### src/rtl/mmu_port_arbiter.sv
`default_nettype none
// ============================================================================
// Module      : mmu_port_arbiter
// Description : Registered, transaction-locked arbiter that shares the single
//               L1 MMU request port between the I-cache (line reads) and the
//               D-cache (line reads and write-backs). The owner keeps the port
//               from issue until mmu_done, then a one-cycle GAP follows so the
//               finished requester can drop its level request. Round-robin or
//               fixed I-priority selection, plus a sticky hang watchdog.
// Revision    : 1.0 - initial release
// ============================================================================
module mmu_port_arbiter #(
  parameter int FIXED_PRIO = 0,
  parameter int TIMEOUT    = 1024,
  parameter int CNT_W      = 16
) (
  input  logic         sys_clk,
  input  logic         rst_n,
  // I-cache side
  input  logic         i_req_read,
  input  logic [31:0]  i_req_addr,
  output logic         i_done,
  output logic [255:0] i_read_data,
  // D-cache side
  input  logic         d_req_read,
  input  logic         d_req_write,
  input  logic [31:0]  d_req_addr,
  input  logic [255:0] d_write_data,
  output logic         d_done,
  output logic [255:0] d_read_data,
  // l1mmu side
  output logic         mmu_req_read,
  output logic         mmu_req_write,
  output logic [31:0]  mmu_req_addr,
  output logic [255:0] mmu_write_data,
  input  logic         mmu_done,
  input  logic [255:0] mmu_read_data,
  // status
  output logic         grant_i,
  output logic         grant_d,
  output logic         timeout_err
);

  typedef enum logic [1:0] {
    ST_IDLE   = 2'd0,
    ST_BUSY_I = 2'd1,
    ST_BUSY_D = 2'd2,
    ST_GAP    = 2'd3
  } state_t;

  localparam logic [CNT_W-1:0] TIMEOUT_C = CNT_W'(TIMEOUT);
  localparam bit               WD_EN     = (TIMEOUT != 0);
  localparam bit               PRIO_I    = (FIXED_PRIO != 0);

  state_t         state_q, state_d;
  logic           last_owner_q, last_owner_d;   // 1 = D-side owned the port last
  logic           req_read_q, req_read_d;
  logic           req_write_q, req_write_d;
  logic [31:0]    req_addr_q, req_addr_d;
  logic [255:0]   wdata_q, wdata_d;
  logic           grant_i_q, grant_i_d;
  logic           grant_d_q, grant_d_d;
  logic [CNT_W-1:0] cnt_q, cnt_d;
  logic           err_q, err_d;

  logic           i_pend;
  logic           d_pend;
  logic           sel_i;
  logic [CNT_W-1:0] cnt_inc;

  assign i_pend  = i_req_read;
  assign d_pend  = d_req_read | d_req_write;
  // I wins when alone, under fixed priority, or when D held the port last.
  assign sel_i   = i_pend & (~d_pend | PRIO_I | last_owner_q);
  assign cnt_inc = cnt_q + CNT_W'(1);

  // Next-state, request latching and watchdog computation.
  always_comb begin
    state_d      = state_q;
    last_owner_d = last_owner_q;
    req_read_d   = req_read_q;
    req_write_d  = req_write_q;
    req_addr_d   = req_addr_q;
    wdata_d      = wdata_q;
    grant_i_d    = grant_i_q;
    grant_d_d    = grant_d_q;
    cnt_d        = cnt_q;
    err_d        = err_q;
    case (state_q)
      ST_IDLE: begin
        cnt_d = '0;
        if (sel_i) begin
          state_d      = ST_BUSY_I;
          last_owner_d = 1'b0;
          req_read_d   = 1'b1;
          req_write_d  = 1'b0;
          req_addr_d   = i_req_addr;
          grant_i_d    = 1'b1;
        end else if (d_pend) begin
          state_d      = ST_BUSY_D;
          last_owner_d = 1'b1;
          // A simultaneous read+write request is issued as a write.
          req_read_d   = ~d_req_write;
          req_write_d  = d_req_write;
          req_addr_d   = d_req_addr;
          wdata_d      = d_write_data;
          grant_d_d    = 1'b1;
        end
      end
      ST_BUSY_I, ST_BUSY_D: begin
        if (mmu_done) begin
          state_d     = ST_GAP;
          req_read_d  = 1'b0;
          req_write_d = 1'b0;
          grant_i_d   = 1'b0;
          grant_d_d   = 1'b0;
          cnt_d       = '0;
        end else if (WD_EN && (cnt_q != TIMEOUT_C)) begin
          // Saturating count; the transaction keeps waiting after the flag.
          cnt_d = cnt_inc;
          if (cnt_inc == TIMEOUT_C) begin
            err_d = 1'b1;
          end
        end
      end
      ST_GAP: begin
        state_d = ST_IDLE;
        cnt_d   = '0;
      end
      default: begin
        state_d = ST_IDLE;
      end
    endcase
  end

  // State and output registers, asynchronously cleared.
  always_ff @(posedge sys_clk or negedge rst_n) begin
    if (!rst_n) begin
      state_q      <= ST_IDLE;
      last_owner_q <= 1'b1;
      req_read_q   <= 1'b0;
      req_write_q  <= 1'b0;
      req_addr_q   <= '0;
      wdata_q      <= '0;
      grant_i_q    <= 1'b0;
      grant_d_q    <= 1'b0;
      cnt_q        <= '0;
      err_q        <= 1'b0;
    end else begin
      state_q      <= state_d;
      last_owner_q <= last_owner_d;
      req_read_q   <= req_read_d;
      req_write_q  <= req_write_d;
      req_addr_q   <= req_addr_d;
      wdata_q      <= wdata_d;
      grant_i_q    <= grant_i_d;
      grant_d_q    <= grant_d_d;
      cnt_q        <= cnt_d;
      err_q        <= err_d;
    end
  end

  // Completion is forwarded only to the current owner; data is zero otherwise.
  assign i_done      = (state_q == ST_BUSY_I) & mmu_done;
  assign d_done      = (state_q == ST_BUSY_D) & mmu_done;
  assign i_read_data = i_done ? mmu_read_data : '0;
  assign d_read_data = d_done ? mmu_read_data : '0;

  assign mmu_req_read   = req_read_q;
  assign mmu_req_write  = req_write_q;
  assign mmu_req_addr   = req_addr_q;
  assign mmu_write_data = wdata_q;
  assign grant_i        = grant_i_q;
  assign grant_d        = grant_d_q;
  assign timeout_err    = err_q;

endmodule
`default_nettype wire

### config.mk
export PLATFORM = ihp-sg13g2
export DESIGN_NAME = mmu_port_arbiter
export DESIGN_NICKNAME = d
export VERILOG_FILES = /design/src/rtl/mmu_port_arbiter.sv
export SDC_FILE = /design/constraint.sdc
export NUM_CORES = 1
export LEC_CHECK = 0
export BUFFER_PORTS_ARGS = -buffer_cell sg13g2_buf_2
export CORE_AREA = 20 20 459 462
export CTS_BUF_LIST = sg13g2_buf_4
export CTS_CLUSTER_DIAMETER = 120
export DETAILED_ROUTE_END_ITERATION = 8
export DIE_AREA = 0 0 479 482
export GPL_ROUTABILITY_DRIVEN = 0
export GPL_TIMING_DRIVEN = 0
export PLACE_DENSITY = 0.39
export SLEW_MARGIN = 20
export SYNTH_ARGS = -nofsm -noshare
export SYNTH_HDL_FRONTEND = slang
export SYNTH_SLANG_ARGS = --single-unit
### constraint.sdc
create_clock -name sys_clk -period 1.41 [get_ports sys_clk]
set_input_delay 0.141 -clock sys_clk [delete_from_list [all_inputs] [get_ports sys_clk]]
set_output_delay 0.141 -clock sys_clk [all_outputs]
set_load 0.01 [all_outputs]
Word-level counts from Yosys, hierarchy flattened --
Index checks and enable logic that the tools add are counted.
Storage, ports and cells: register bits 312, output and inout port bits 807, word-level logic and storage cells 67
Operators by class: equality and inequality tests 11, bitwise gates (word level) 9, reduce and logical (&&, ||, !) cells 12, multiplexer cells 24, add/subtract/negate cells 1
Operators with widths (number):
- $mux 256 | 2
- $mux 32 | 2
- $mux 16 | 2
- $pmux 16 s2 | 1
- $add 16x1->16 const B | 1
- $eq 16x11->1 const B | 1
- $ne 16x11->1 const B | 1
- $mux 1 | 9
- $reduce_and 3->1 | 3
- $ne 2x2->1 const B | 4
- $pmux 1 s2 | 4
- $reduce_and 4->1 | 2
- $mux 2 | 3
- $ne 3x3->1 const B | 2
- $pmux 2 s3 | 1
- $eq 2x2->1 const B | 2
- $not 1->1 | 4
- $reduce_and 2->1 | 2
- $reduce_bool 2->1 | 2
- $reduce_or 2->1 | 2
- $and 1x1->1 | 3
- $eq 2x1->1 const B | 1
- $logic_not 2->1 | 1
- $or 1x1->1 | 2

Depth between registers and ports, before layout --
Gate-level depths: netlist of run 1.
depth in word-level cells 6, gate-level depth with buffers 7, gate-level depth less buffers 5

Least setup slack after synthesis of run 1 --
No wires, ideal clock.
path kind register to register, start point register cnt_q[6], end point register err_q (netlist: timeout_err), stages on the path, launching flop included 7, library setup time 127 ps, path slack 350 ps, arrival 933 ps, cells stage by stage dfrbpq_1 -> buf_8 -> nand4_1 -> nor4_2 -> nand4_1 -> nor2b_1 -> o21ai_1
Between the ends: word-level cells in the longest chain between the ends 3, elaborated cells on any way between the ends 4, those cells by class add/sub: 1; eq/ne: 2; reduce/logical: 1
Ends and longest elaborated chain:
- start, declared | line 63 | logic [CNT_W-1:0] cnt_q, cnt_d;
- start signal, assigned | line 158 | cnt_q <= cnt_d;
- $add 16x1->16 | line 75 | assign cnt_inc = cnt_q + CNT_W'(1);
- $eq 16x11->1 | line 121 | if (cnt_inc == TIMEOUT_C) begin
- $reduce_and 4->1 (no line) (*)
- end signal, assigned | line 159 | err_q <= err_d;
- end, declared | line 64 | logic err_q, err_d;
Every way passes the cells marked *; elsewhere a longest branch is shown, timed or not. A chain may end at the register's enable or synchronous reset.

Worst setup path after layout of run 1 --
start point register state_q[1], end point output port i_read_data[103]
Between the ends: word-level cells in the longest chain between the ends 3
Ends and longest elaborated chain:
- start, declared | line 55 | state_t state_q, state_d;
- start signal, assigned | line 150 | state_q <= state_d;
- $eq 2x1->1 | line 164 | assign i_done = (state_q == ST_BUSY_I) & mmu_done;
- $and 1x1->1 | line 164
- $mux 256 | line 166 | assign i_read_data = i_done ? mmu_read_data : '0;
- end, declared | line 23 | output logic [255:0] i_read_data,
No other way between the ends.

==> metrics.md, run 1 <==
| Metric | Value |
|---|---|
| CTS tree | done |
| Power Density | 822 mW/mm2 |
| Via count | approximately 19k |
| Vias in the first global route | 19.2k |
| Via density | ~5.5 |
| Nets@finish | 3922 |
| Hold_sp | d_req_read |
| Stages on worst setup path | 11 |
| Worst Path Buf+Inv | 8 |
| Yosys warns | 1 |
| WL/cell | 57.6 um |
| Top Family by Delay on Critical Path | buffers and inverters |
| Clock Skew | 0.0267 ns |
| Antenna-violating nets left | 0 |
| CP endpoint kind | output pin |
| Share of the synthesized area in the top cell type | 55.2% |
| RR Endpoint | mmu_write_data[9] |
| Max stage delay on crit path | about 0.20 ns |
| First-pass GRT wire length | 237000 um |
| Drt total wl | roughly 190000 um |
| Worst r2r src | state_q[1] |
| CTS HTree Levels | 3 |
| IO buf count | 1388 |
| Post-DP HPWL | around 170000 um |
| Critical path class | reg -> out |
| R2R setup slack | 0.01 ns |
| Worst slew pin tran | 0.335 ns |
| MaxCap Viol Count | 0 |
| Clk pin slew, worst setup/hold paths | 0.06 ns |
| Clock latency on the worst-skew pair | 0.47 ns |
| Period utilization | 120% |
| Hold path depth | 5 |
| Final core utilization | 29.7% |
| Area Growth Syn to Fin | 106% |
| Min Tclk post-route | 1.69 ns |
| Status | finished with violations |
| Initial Util | 14.4% |
| DIE AREA | around 0.23 mm2 |
| DRT iter0 DRCs | 1293 |
| GRT Resource Usage Total | about a tenth |
| Critical Path Slowest Stage Cell | dfrbpq_2 |
| Residual DRC | 0 |
| Syn_nets | 1923 |
| Chip width | 479 um |
| Most frequent cell after synthesis | and2_1 |
| Leading area contributor after synthesis | dfrbpq_1 |
| Startpoint class of the critical path | flop |
| GR Overflow Total | 0 |
| Static Leakage | slightly above 9000 nW |
| Final hold vios | 0 |
| Worst IR drop on VDD | 0.00919 V |
| Initial antenna violation count | 30 |
| I/O pin count | approximately 1.4k |
| Hold Crit Endpoint | state_q[1] |
| Synth cell count leaders | and2_1 (512), mux2_1 (320), dfrbpq_1 (312) |
| # Taps | 0 |
| R2r worst-path depth | 12 |
| WP data required | roughly 1.3 ns |
| RSZ-0062 raised after global routing | true |
| Min Hold Slack | 0.116 ns |
| Die Span Y | slightly below 500 um |
| Hold crit path type | in -> reg |
| Drt first pass iters | 5 |
| Register bit count reported by yosys | approximately 310 |
| Core ar. | 0.192 mm2 |
| Max-fanout violation count | 0 |
| Mean Syn Cell Area | 20.6 um2 |
| Ranking of synthesized cells by area | dfrbpq_1 (55%), mux2_1 (21%), and2_1 (17%) |
| Cell variety after synth | 29 |
| Cell area after synthesis | 0.0277 mm2 |
| Cell Chain, Critical Path | buf_1 -> nor2b_2 -> nand2_2 -> inv_4 -> buf_8 -> buf_16 -> buf_16 -> buf_16 -> buf_16 -> and2_1 -> buf_2 |
| Synthesized instance count | approximately 1.3k |
| CTS Buffer Depth | 3 |
| Seq/Total Area, Yosys | 55.2% |
| WL Metal3 | 75800 um |
| CTS Buf Count | 51 |
| Setup violators final | 512 |
| FMAX | ~600 MHz |
| Critical Path Fanout Max | 8 |
| Setup Slack @ Placement | -0.705 ns |
| Share of layout cells above drive strength 1 | about 53% |
| Failing checks | negative setup slack |
| CTS Sinks | 312 |
| Worst EP arrival | 1.55 ns |
| Max-slew headroom | between 80% and 90% |
| CP dominant cell by count | buf_16 |
| Length of routed Metal4 wiring | 8400 um |
| Pins Over Slew Limit | 0 |
| Cell row count | 116 |
| Most used DFF post-synth | dfrbpq_1 |
| CTS Root Cell | buf_4 |
| Worst Slack Setup Final | -0.277 ns |
| Wl on Metal2 | 109000 um |
| Largest net degree at the start of global routing | 9 |
[layout make-up]
| cell class | count | area, um2 |
|---|---|---|
| Antenna cell | 3 | 16.3 |
| Buffer | 86 | 2940 |
| Clock buffer | 57 | 827 |
| Clock inverter | 6 | 68.9 |
| Fill cell | 12800 | 135000 |
| Inverter | 6 | 50.8 |
| Multi-Input combinational cell | 923 | 11500 |
| Sequential cell | 312 | 15300 |
| Timing Repair Buffer | 1960 | 26300 |
[sequential cells by signal, summed over array words and instances, names as in the netlist, 2 cells and up]
| register | cells |
|---|---|
| state_q | 2 |
| cnt_q | 16 |
| mmu_req_addr | 32 |
| mmu_write_data | 256 |
[power breakdown]
part | internal (mW) | switching (mW)
clock | 1.54 | 2.30
sequential | 17.8 | 1.36
combinational | 14.2 | 9.70
total | 33.5 | 13.4
[placed cells by master (no fill, tap or decap), drive strengths merged, types with 9 or more instances in the layout]
cell         instances
nand2               11
buf               1780
mux2               320
inv                 12
and2               512
nor2                21
xor2                 9
dfrbpq             312
dlygate4sd3        323
[cells by family after synthesis]
family	after synthesis	synth area share (%)
XOR/XNOR	15	0.787
multiplexers	320	21.0
buffers and inverters	106	3.74
flip-flops	312	55.2
AO/OA/AOI/OAI	13	0.459
AND/OR/NAND/NOR	575	18.8
[worst min-delay path, delay by kind of cell]
family,cells,cell delay (ns)
simple gates,1,0.11
compound gates,2,0.15
buf+inv,2,0.16
[metal layers]
metal / global-route usage, % / vias up / part of all wire (%)
Metal3: 14.4 / 551 / 39
Metal4: 0.810 / 22 / 4.4
Metal5: 0 / - / 0.082
Metal1: - / 8689 / -
Metal2: 27.2 / 9298 / 56
[metrics by stage]
stage	power [mW]	std cells	setup TNS [ns]	area [um2]
6_report	46.9	3353	-105.38	57000
2_1_floorplan	26.3	1341	0	27700
3_5_place_dp	36.0	2879	-218.76	41400
4_1_cts	44.4	3298	-135.75	53500
3_3_place_gp	35.9	2729	-996.39	40300
5_1_grt	48.9	3351	-216.41	57000
[what timing repair did]
| action | 4_1_cts | 5_1_grt |
|---|---|---|
| gates resized for setup | 620 | 260 |
| setup buffers | 35 | 70 |
| endpoints found under the hold margin | 295 | 0 |
| pin swaps | 71 | 53 |
| hold buffers | 323 | 0 |
| setup endpoints to repair | 776 | 728 |
[worst max path at each step]
stage	from	to	slack, ns
6_report	state_q[1]	i_read_data[103]	-0.28
5_1_grt	state_q[1]	d_read_data[180]	-0.48
4_1_cts	state_q[1]	i_read_data[103]	-0.35
3_5_place_dp	d_req_write	mmu_req_addr[30]	-0.71
3_3_place_gp	rst_n	cnt_q[5]	-3.60
2_1_floorplan	cnt_q[6]	timeout_err	0.35
Note: power is estimated with default switching activity, not from simulation.
==> run 2: changes to the inputs <==
HOLD_SLACK_MARGIN = 0.15   (was not set)
==> metrics.md, run 2 (synthesized netlist as in run 1, its figures left out) <==
| Metric | Value |
|---|---|
| Status | finished with violations |
| Failing checks | negative setup slack |
| Drt first pass iters | 5 |
| Int Power | 32.0 mW |
| CTS HTree Levels | 3 |
| Worst Slack Setup Final | -0.319 ns |
| Critical Path Fanout Max | 8 |
| Comb pwr share | 49.0% |
| FMAX | between 500 and 600 MHz |
| Initial antenna violation count | 30 |
| Most common cell after layout, fill and taps aside | buf_2 |
| DRT iter0 DRCs | 1289 |
| Static Leakage | 9160 nW |
| Worst IR drop on VDD | between 0.009 and 0.01 V |
| CTS Sinks | between 300 and 400 |
| Via density | 5.56 |
| Clk pin slew, worst setup/hold paths | 0.06 ns |
| Initial Util | 14.4% |
| Cell row count | 116 |
| Critical path class | reg -> out |
| Critical Path Slowest Stage Cell | dfrbpq_2 |
| Cell Chain, Critical Path | buf_2 -> nor2b_2 -> nand2_2 -> inv_4 -> buf_16 -> buf_16 -> buf_8 -> buf_16 -> buf_16 -> and2_1 -> buf_8 |
| Sw Ratio | between 20% and 30% |
| WP data required | 1.27 ns |
| Chip width | 479 um |
| Worst slew pin tran | 0.335 ns |
| WL Metal3 | approximately 76000 um |
| Clock latency on the worst-skew pair | 0.47 ns |
| First-pass GRT wire length | 237000 um |
| Residual DRC | 0 |
| Antenna-violating nets left | 0 |
| GR Overflow Total | 0 |
| Max stage delay on crit path | roughly 0.21 ns |
| Length of routed Metal4 wiring | 8500 um |
| Final hold vios | 0 |
| Core ar. | 0.192 mm2 |
| Sw power | 13.1 mW |
| CP endpoint kind | output pin |
| Die Span Y | 482 um |
| Startpoint class of the critical path | flop |
| CTS tree | done |
| MaxCap Viol Count | 0 |
| Clock Skew | between 0.02 and 0.03 ns |
| Largest net degree at the start of global routing | 9 |
| IO buf count | 1388 |
| Share of layout cells above drive strength 1 | roughly half |
| Final core utilization | slightly below 30% |
| RSZ-0062 raised after global routing | true |
| Power Total | between 40 and 50 mW |
| Part of the power in the clock network | 8.6% |
| Worst Path Buf+Inv | 8 |
| Power Density | 810 mW/mm2 |
| I/O pin count | 1389 |
| Worst EP arrival | 1.59 ns |
| Drt total wl | slightly below 200000 um |
| CTS Root Cell | buf_4 |
| CTS Buffer Depth | 3 |
| Hold crit path type | in -> async |
| Setup TNS | -110.92 ns |
| Vias in the first global route | 19.2k |
| Min Tclk post-route | approximately 1.7 ns |
| Nets@finish | 3930 |
| Post-DP HPWL | 171000 um |
| Area Growth Syn to Fin | 101% |
| Max-slew headroom | 86.6% |
| CP dominant cell by count | buf_16 |
| Pins Over Slew Limit | 0 |
| Reg power frac | between 40% and 50% |
| CTS Buf Count | 51 |
| Wl on Metal2 | 109000 um |
| Fill cell count | 12.9k |
| Setup violators final | 513 |
| Max-fanout violation count | 0 |
| Period utilization | 123% |
| GRT Resource Usage Total | 10.3% |
| Max reg flops | 256 |
| WL/cell | 57.7 um |
| Commonest cells after routing, fill and taps aside | buf_2 (1273), and2_1 (448), dlygate4sd3_1 (375) |
| Via count | 18.7k |
| Top Family by Delay on Critical Path | buffers and inverters |
| DIE AREA | about 0.23 mm2 |
| # Taps | 0 |
## run 2: cell types whose count changed in the layout (fill, tap and decap cells not counted), sizes merged
cell	delta
antennanp	-2
dlygate4sd3	+52
buf	-44
## run 2: worst register-to-register path, stage by stage (launching register included)
cell,delay [ns]
dfrbpq_2,0.21
buf_1,0.09
nor2_2,0.06
and3_1,0.13
buf_4,0.12
buf_4,0.12
buf_8,0.09
buf_4,0.10
buf_2,0.16
mux2_1,0.21
## run 2: routing by layer
metal   global-route usage (%)  up-vias  share of wire, %
Metal5                       0        -             0.048
Metal4                   0.808       20               4.4
Metal3                    14.5      565                39
Metal2                    27.3     9384                56
Metal1                       -     8694                 -
## run 2: through the flow
stage               hold slack (ns)  std cells  worst slack (ns)  instance area [um2]
floorplan                     0.238       1341             0.350                27700
global placement              0.280       2729             -3.60                40300
detailed placement            0.275       2879            -0.705                41400
CTS                           0.161       3300            -0.348                53500
global route                  0.143       3359            -0.493                55700
finish                        0.166       3359            -0.319                55700
## run 2: final cells by class
type / count / area (um2) / share of cell area [%]
Sequential cell: 312 / 15300 / 27.5
Buffer: 92 / 2600 / 4.68
Clock inverter: 6 / 68.9 / 0.124
Antenna cell: 1 / 5.44 / 0.00978
Inverter: 6 / 50.8 / 0.0913
Timing Repair Buffer: 1962 / 25300 / 45.5
Clock buffer: 57 / 827 / 1.49
Multi-Input combinational cell: 923 / 11500 / 20.7
## run 2: worst paths after layout
check                                  from                   to  slack (ns)  cells past startpoint
max in group asynchronous             rst_n             cnt_q[5]        0.11                      6
min in group sys_clk       d_write_data[52]   mmu_write_data[52]        0.22                      3
min reg2reg                    last_owner_q         last_owner_q        0.30                      2
max reg2reg                      state_q[1]  mmu_write_data[208]        0.01                      9
min                                   rst_n  mmu_write_data[253]        0.17                      2
max                              state_q[1]     i_read_data[190]       -0.32                     11
## run 2: what timing repair did
action | 4_1_cts | 5_1_grt
setup buffers | 35 | 17
pin swaps | 71 | 40
resized for setup | 620 | 112
setup endpoints to repair | 776 | 722
hold buffers | 325 | 50
endpoints found under the hold margin | 302 | 50
## run 2: power by group through the flow
stage	clock, mW	sequential, mW	combinational (mW)
floorplan	0	19.9	6.40
global placement	0	19.4	16.5
detailed placement	0	19.3	16.8
CTS	3.94	19.1	21.4
global route	4.27	19.4	23.4
finish	3.86	19.1	22.1
==> run 3: changes to the inputs <==
clock period = 1.9 ns   (was 1.41 ns; I/O delays follow)
==> metrics.md, run 3 (synthesized netlist as in run 1, its figures left out) <==
| Metric | Value |
|---|---|
| Post-DP HPWL | 171000 um |
| Critical Path Fanout Max | 8 |
| Cell Chain, Critical Path | buf_4 -> nor2b_2 -> nand2_2 -> inv_4 -> buf_4 -> buf_8 -> buf_2 -> buf_4 -> and2_1 -> buf_2 |
| CTS Root Cell | buf_4 |
| Critical path class | reg -> out |
| R2R setup slack | ~0.18 ns |
| Drt total wl | 191000 um |
| Initial Util | 14.4% |
| Max stage delay on crit path | roughly 0.2 ns |
| Share of layout cells above drive strength 1 | 50.5% |
| Cell row count | 116 |
| I/O pin count | ~1.4k |
| GRT Resource Usage Total | between 10% and 20% |
| CTS Sinks | 312 |
| Min Tclk post-route | 1.80 ns |
| Period utilization | 94.9% |
| Placed cells | 2879 |
| WL/cell | 58.2 um |
| Status | complete, no violations |
| CTS Buf Count | between 50 and 60 |
| IO buf count | 1388 |
| Die Span Y | a little under 500 um |
| Critical Path Slowest Stage Cell | dfrbpq_2 |
| Power Density | 623 mW/mm2 |
| Setup violators final | 0 |
| Residual DRC | 0 |
| Worst IR drop on VDD | 0.00527 V |
| DIE AREA | approximately 0.23 mm2 |
| Clk pin slew, worst setup/hold paths | 0.06 ns |
| CTS Buffer Depth | 3 |
| CTS tree | done |
| Antenna-violating nets left | 0 |
| Max-slew headroom | between 80% and 90% |
| Worst Path Buf+Inv | 7 |
| Nets@finish | 3849 |
| RR Endpoint | mmu_write_data[148] |
| Worst r2r src | state_q[0] |
| R2r worst-path depth | 9 |
| Drt first pass iters | 5 |
| Final hold vios | 0 |
| CP dominant cell by count | buf_4 |
| WP data required | between 1.5 and 2 ns |
| Via density | 5.51 |
| Clock latency on the worst-skew pair | about 0.47 ns |
| Stages on worst setup path | 10 |
| Most common cell after layout, fill and taps aside | buf_2 |
| CP endpoint kind | output pin |
| Top Family by Delay on Critical Path | buffers and inverters |
| Static Leakage | 9320 nW |
| Hold crit path type | in -> async |
| GR Overflow Total | 0 |
| Worst EP arrival | 1.61 ns |
| # Taps | 0 |
| FMAX | 554 MHz |
| Commonest cells after routing, fill and taps aside | buf_2 (1419), and2_1 (478), dlygate4sd3_1 (324) |
| Final core utilization | about a quarter |
| Max-fanout violation count | 0 |
| RSZ-0062 raised after global routing | true |
| Core ar. | 0.192 mm2 |
| Area Growth Syn to Fin | 78.5% |
| Non-Filler Instances | roughly 3.3k |
| Clock Skew | between 0.02 and 0.03 ns |
| Startpoint class of the critical path | flop |
| Max reg flops | between 200 and 300 |
| Chip width | 479 um |
| Worst slew pin tran | 0.337 ns |
| DRT iter0 DRCs | 1270 |
| Initial antenna violation count | 31 |
| First-pass GRT wire length | 234000 um |
| Via count | approximately 18k |
| Largest net degree at the start of global routing | 9 |
| Vias in the first global route | 18.9k |
| CTS HTree Levels | 3 |
| Setup TNS | 0 ns |
| Pins Over Slew Limit | 0 |
| Worst setup startpoint | state_q[1] |
| MaxCap Viol Count | 0 |
| Power Total | around 31 mW |
[run 3: metrics by stage]
stage               instance area [um2]  hold slack (ns)  worst slack (ns)
floorplan                         27700            0.271             0.810
global placement                  40300            0.280             -3.16
detailed placement                41400            0.275            -0.264
CTS                               47900            0.210          0.000225
global route                      49400            0.160           -0.0737
finish                            49400            0.223            0.0964
[run 3: how the worst max path moves through the flow]
stage                                endpoint  slack (ns)
after global placement               cnt_q[5]       -3.16
after detailed placement     mmu_req_addr[30]       -0.26
final                        i_read_data[103]         0.1
after global routing         i_read_data[217]       -0.07
after floorplan           mmu_write_data[179]        0.81
after CTS                     d_read_data[10]      0.0002
[run 3: per-layer routing]
metal	part of all wire, %	wire length, um	global-route usage, %
Metal5	0.049	94	0
Metal4	4.6	8730	0.681
Metal3	39	75100	14.3
Metal2	56	107000	27.1
[run 3: cell type report]
class,count,area [um2]
Clock buffer,57,827
Sequential cell,312,15300
Inverter,6,50.8
Fill cell,13400,143000
Buffer,99,1380
Multi-Input combinational cell,923,11400
Timing Repair Buffer,1874,20300
Antenna cell,2,10.9
Clock inverter,6,68.9
[run 3: what timing repair did]
item                                    4_1_cts  5_1_grt
hold endpoints to repair                    296        0
endpoints found under the setup margin      529      411
hold buffers                                324        0
setup buffers                                 6        6
pin swaps                                     3       17
gates resized for setup                      90      188
[run 3: power by group]
part | switching [mW] | internal [mW] | total, mW
registers | 1.01 | 13.2 | 14.2
clock network | 1.71 | 1.14 | 2.86
logic | 6.56 | 7.16 | 13.7
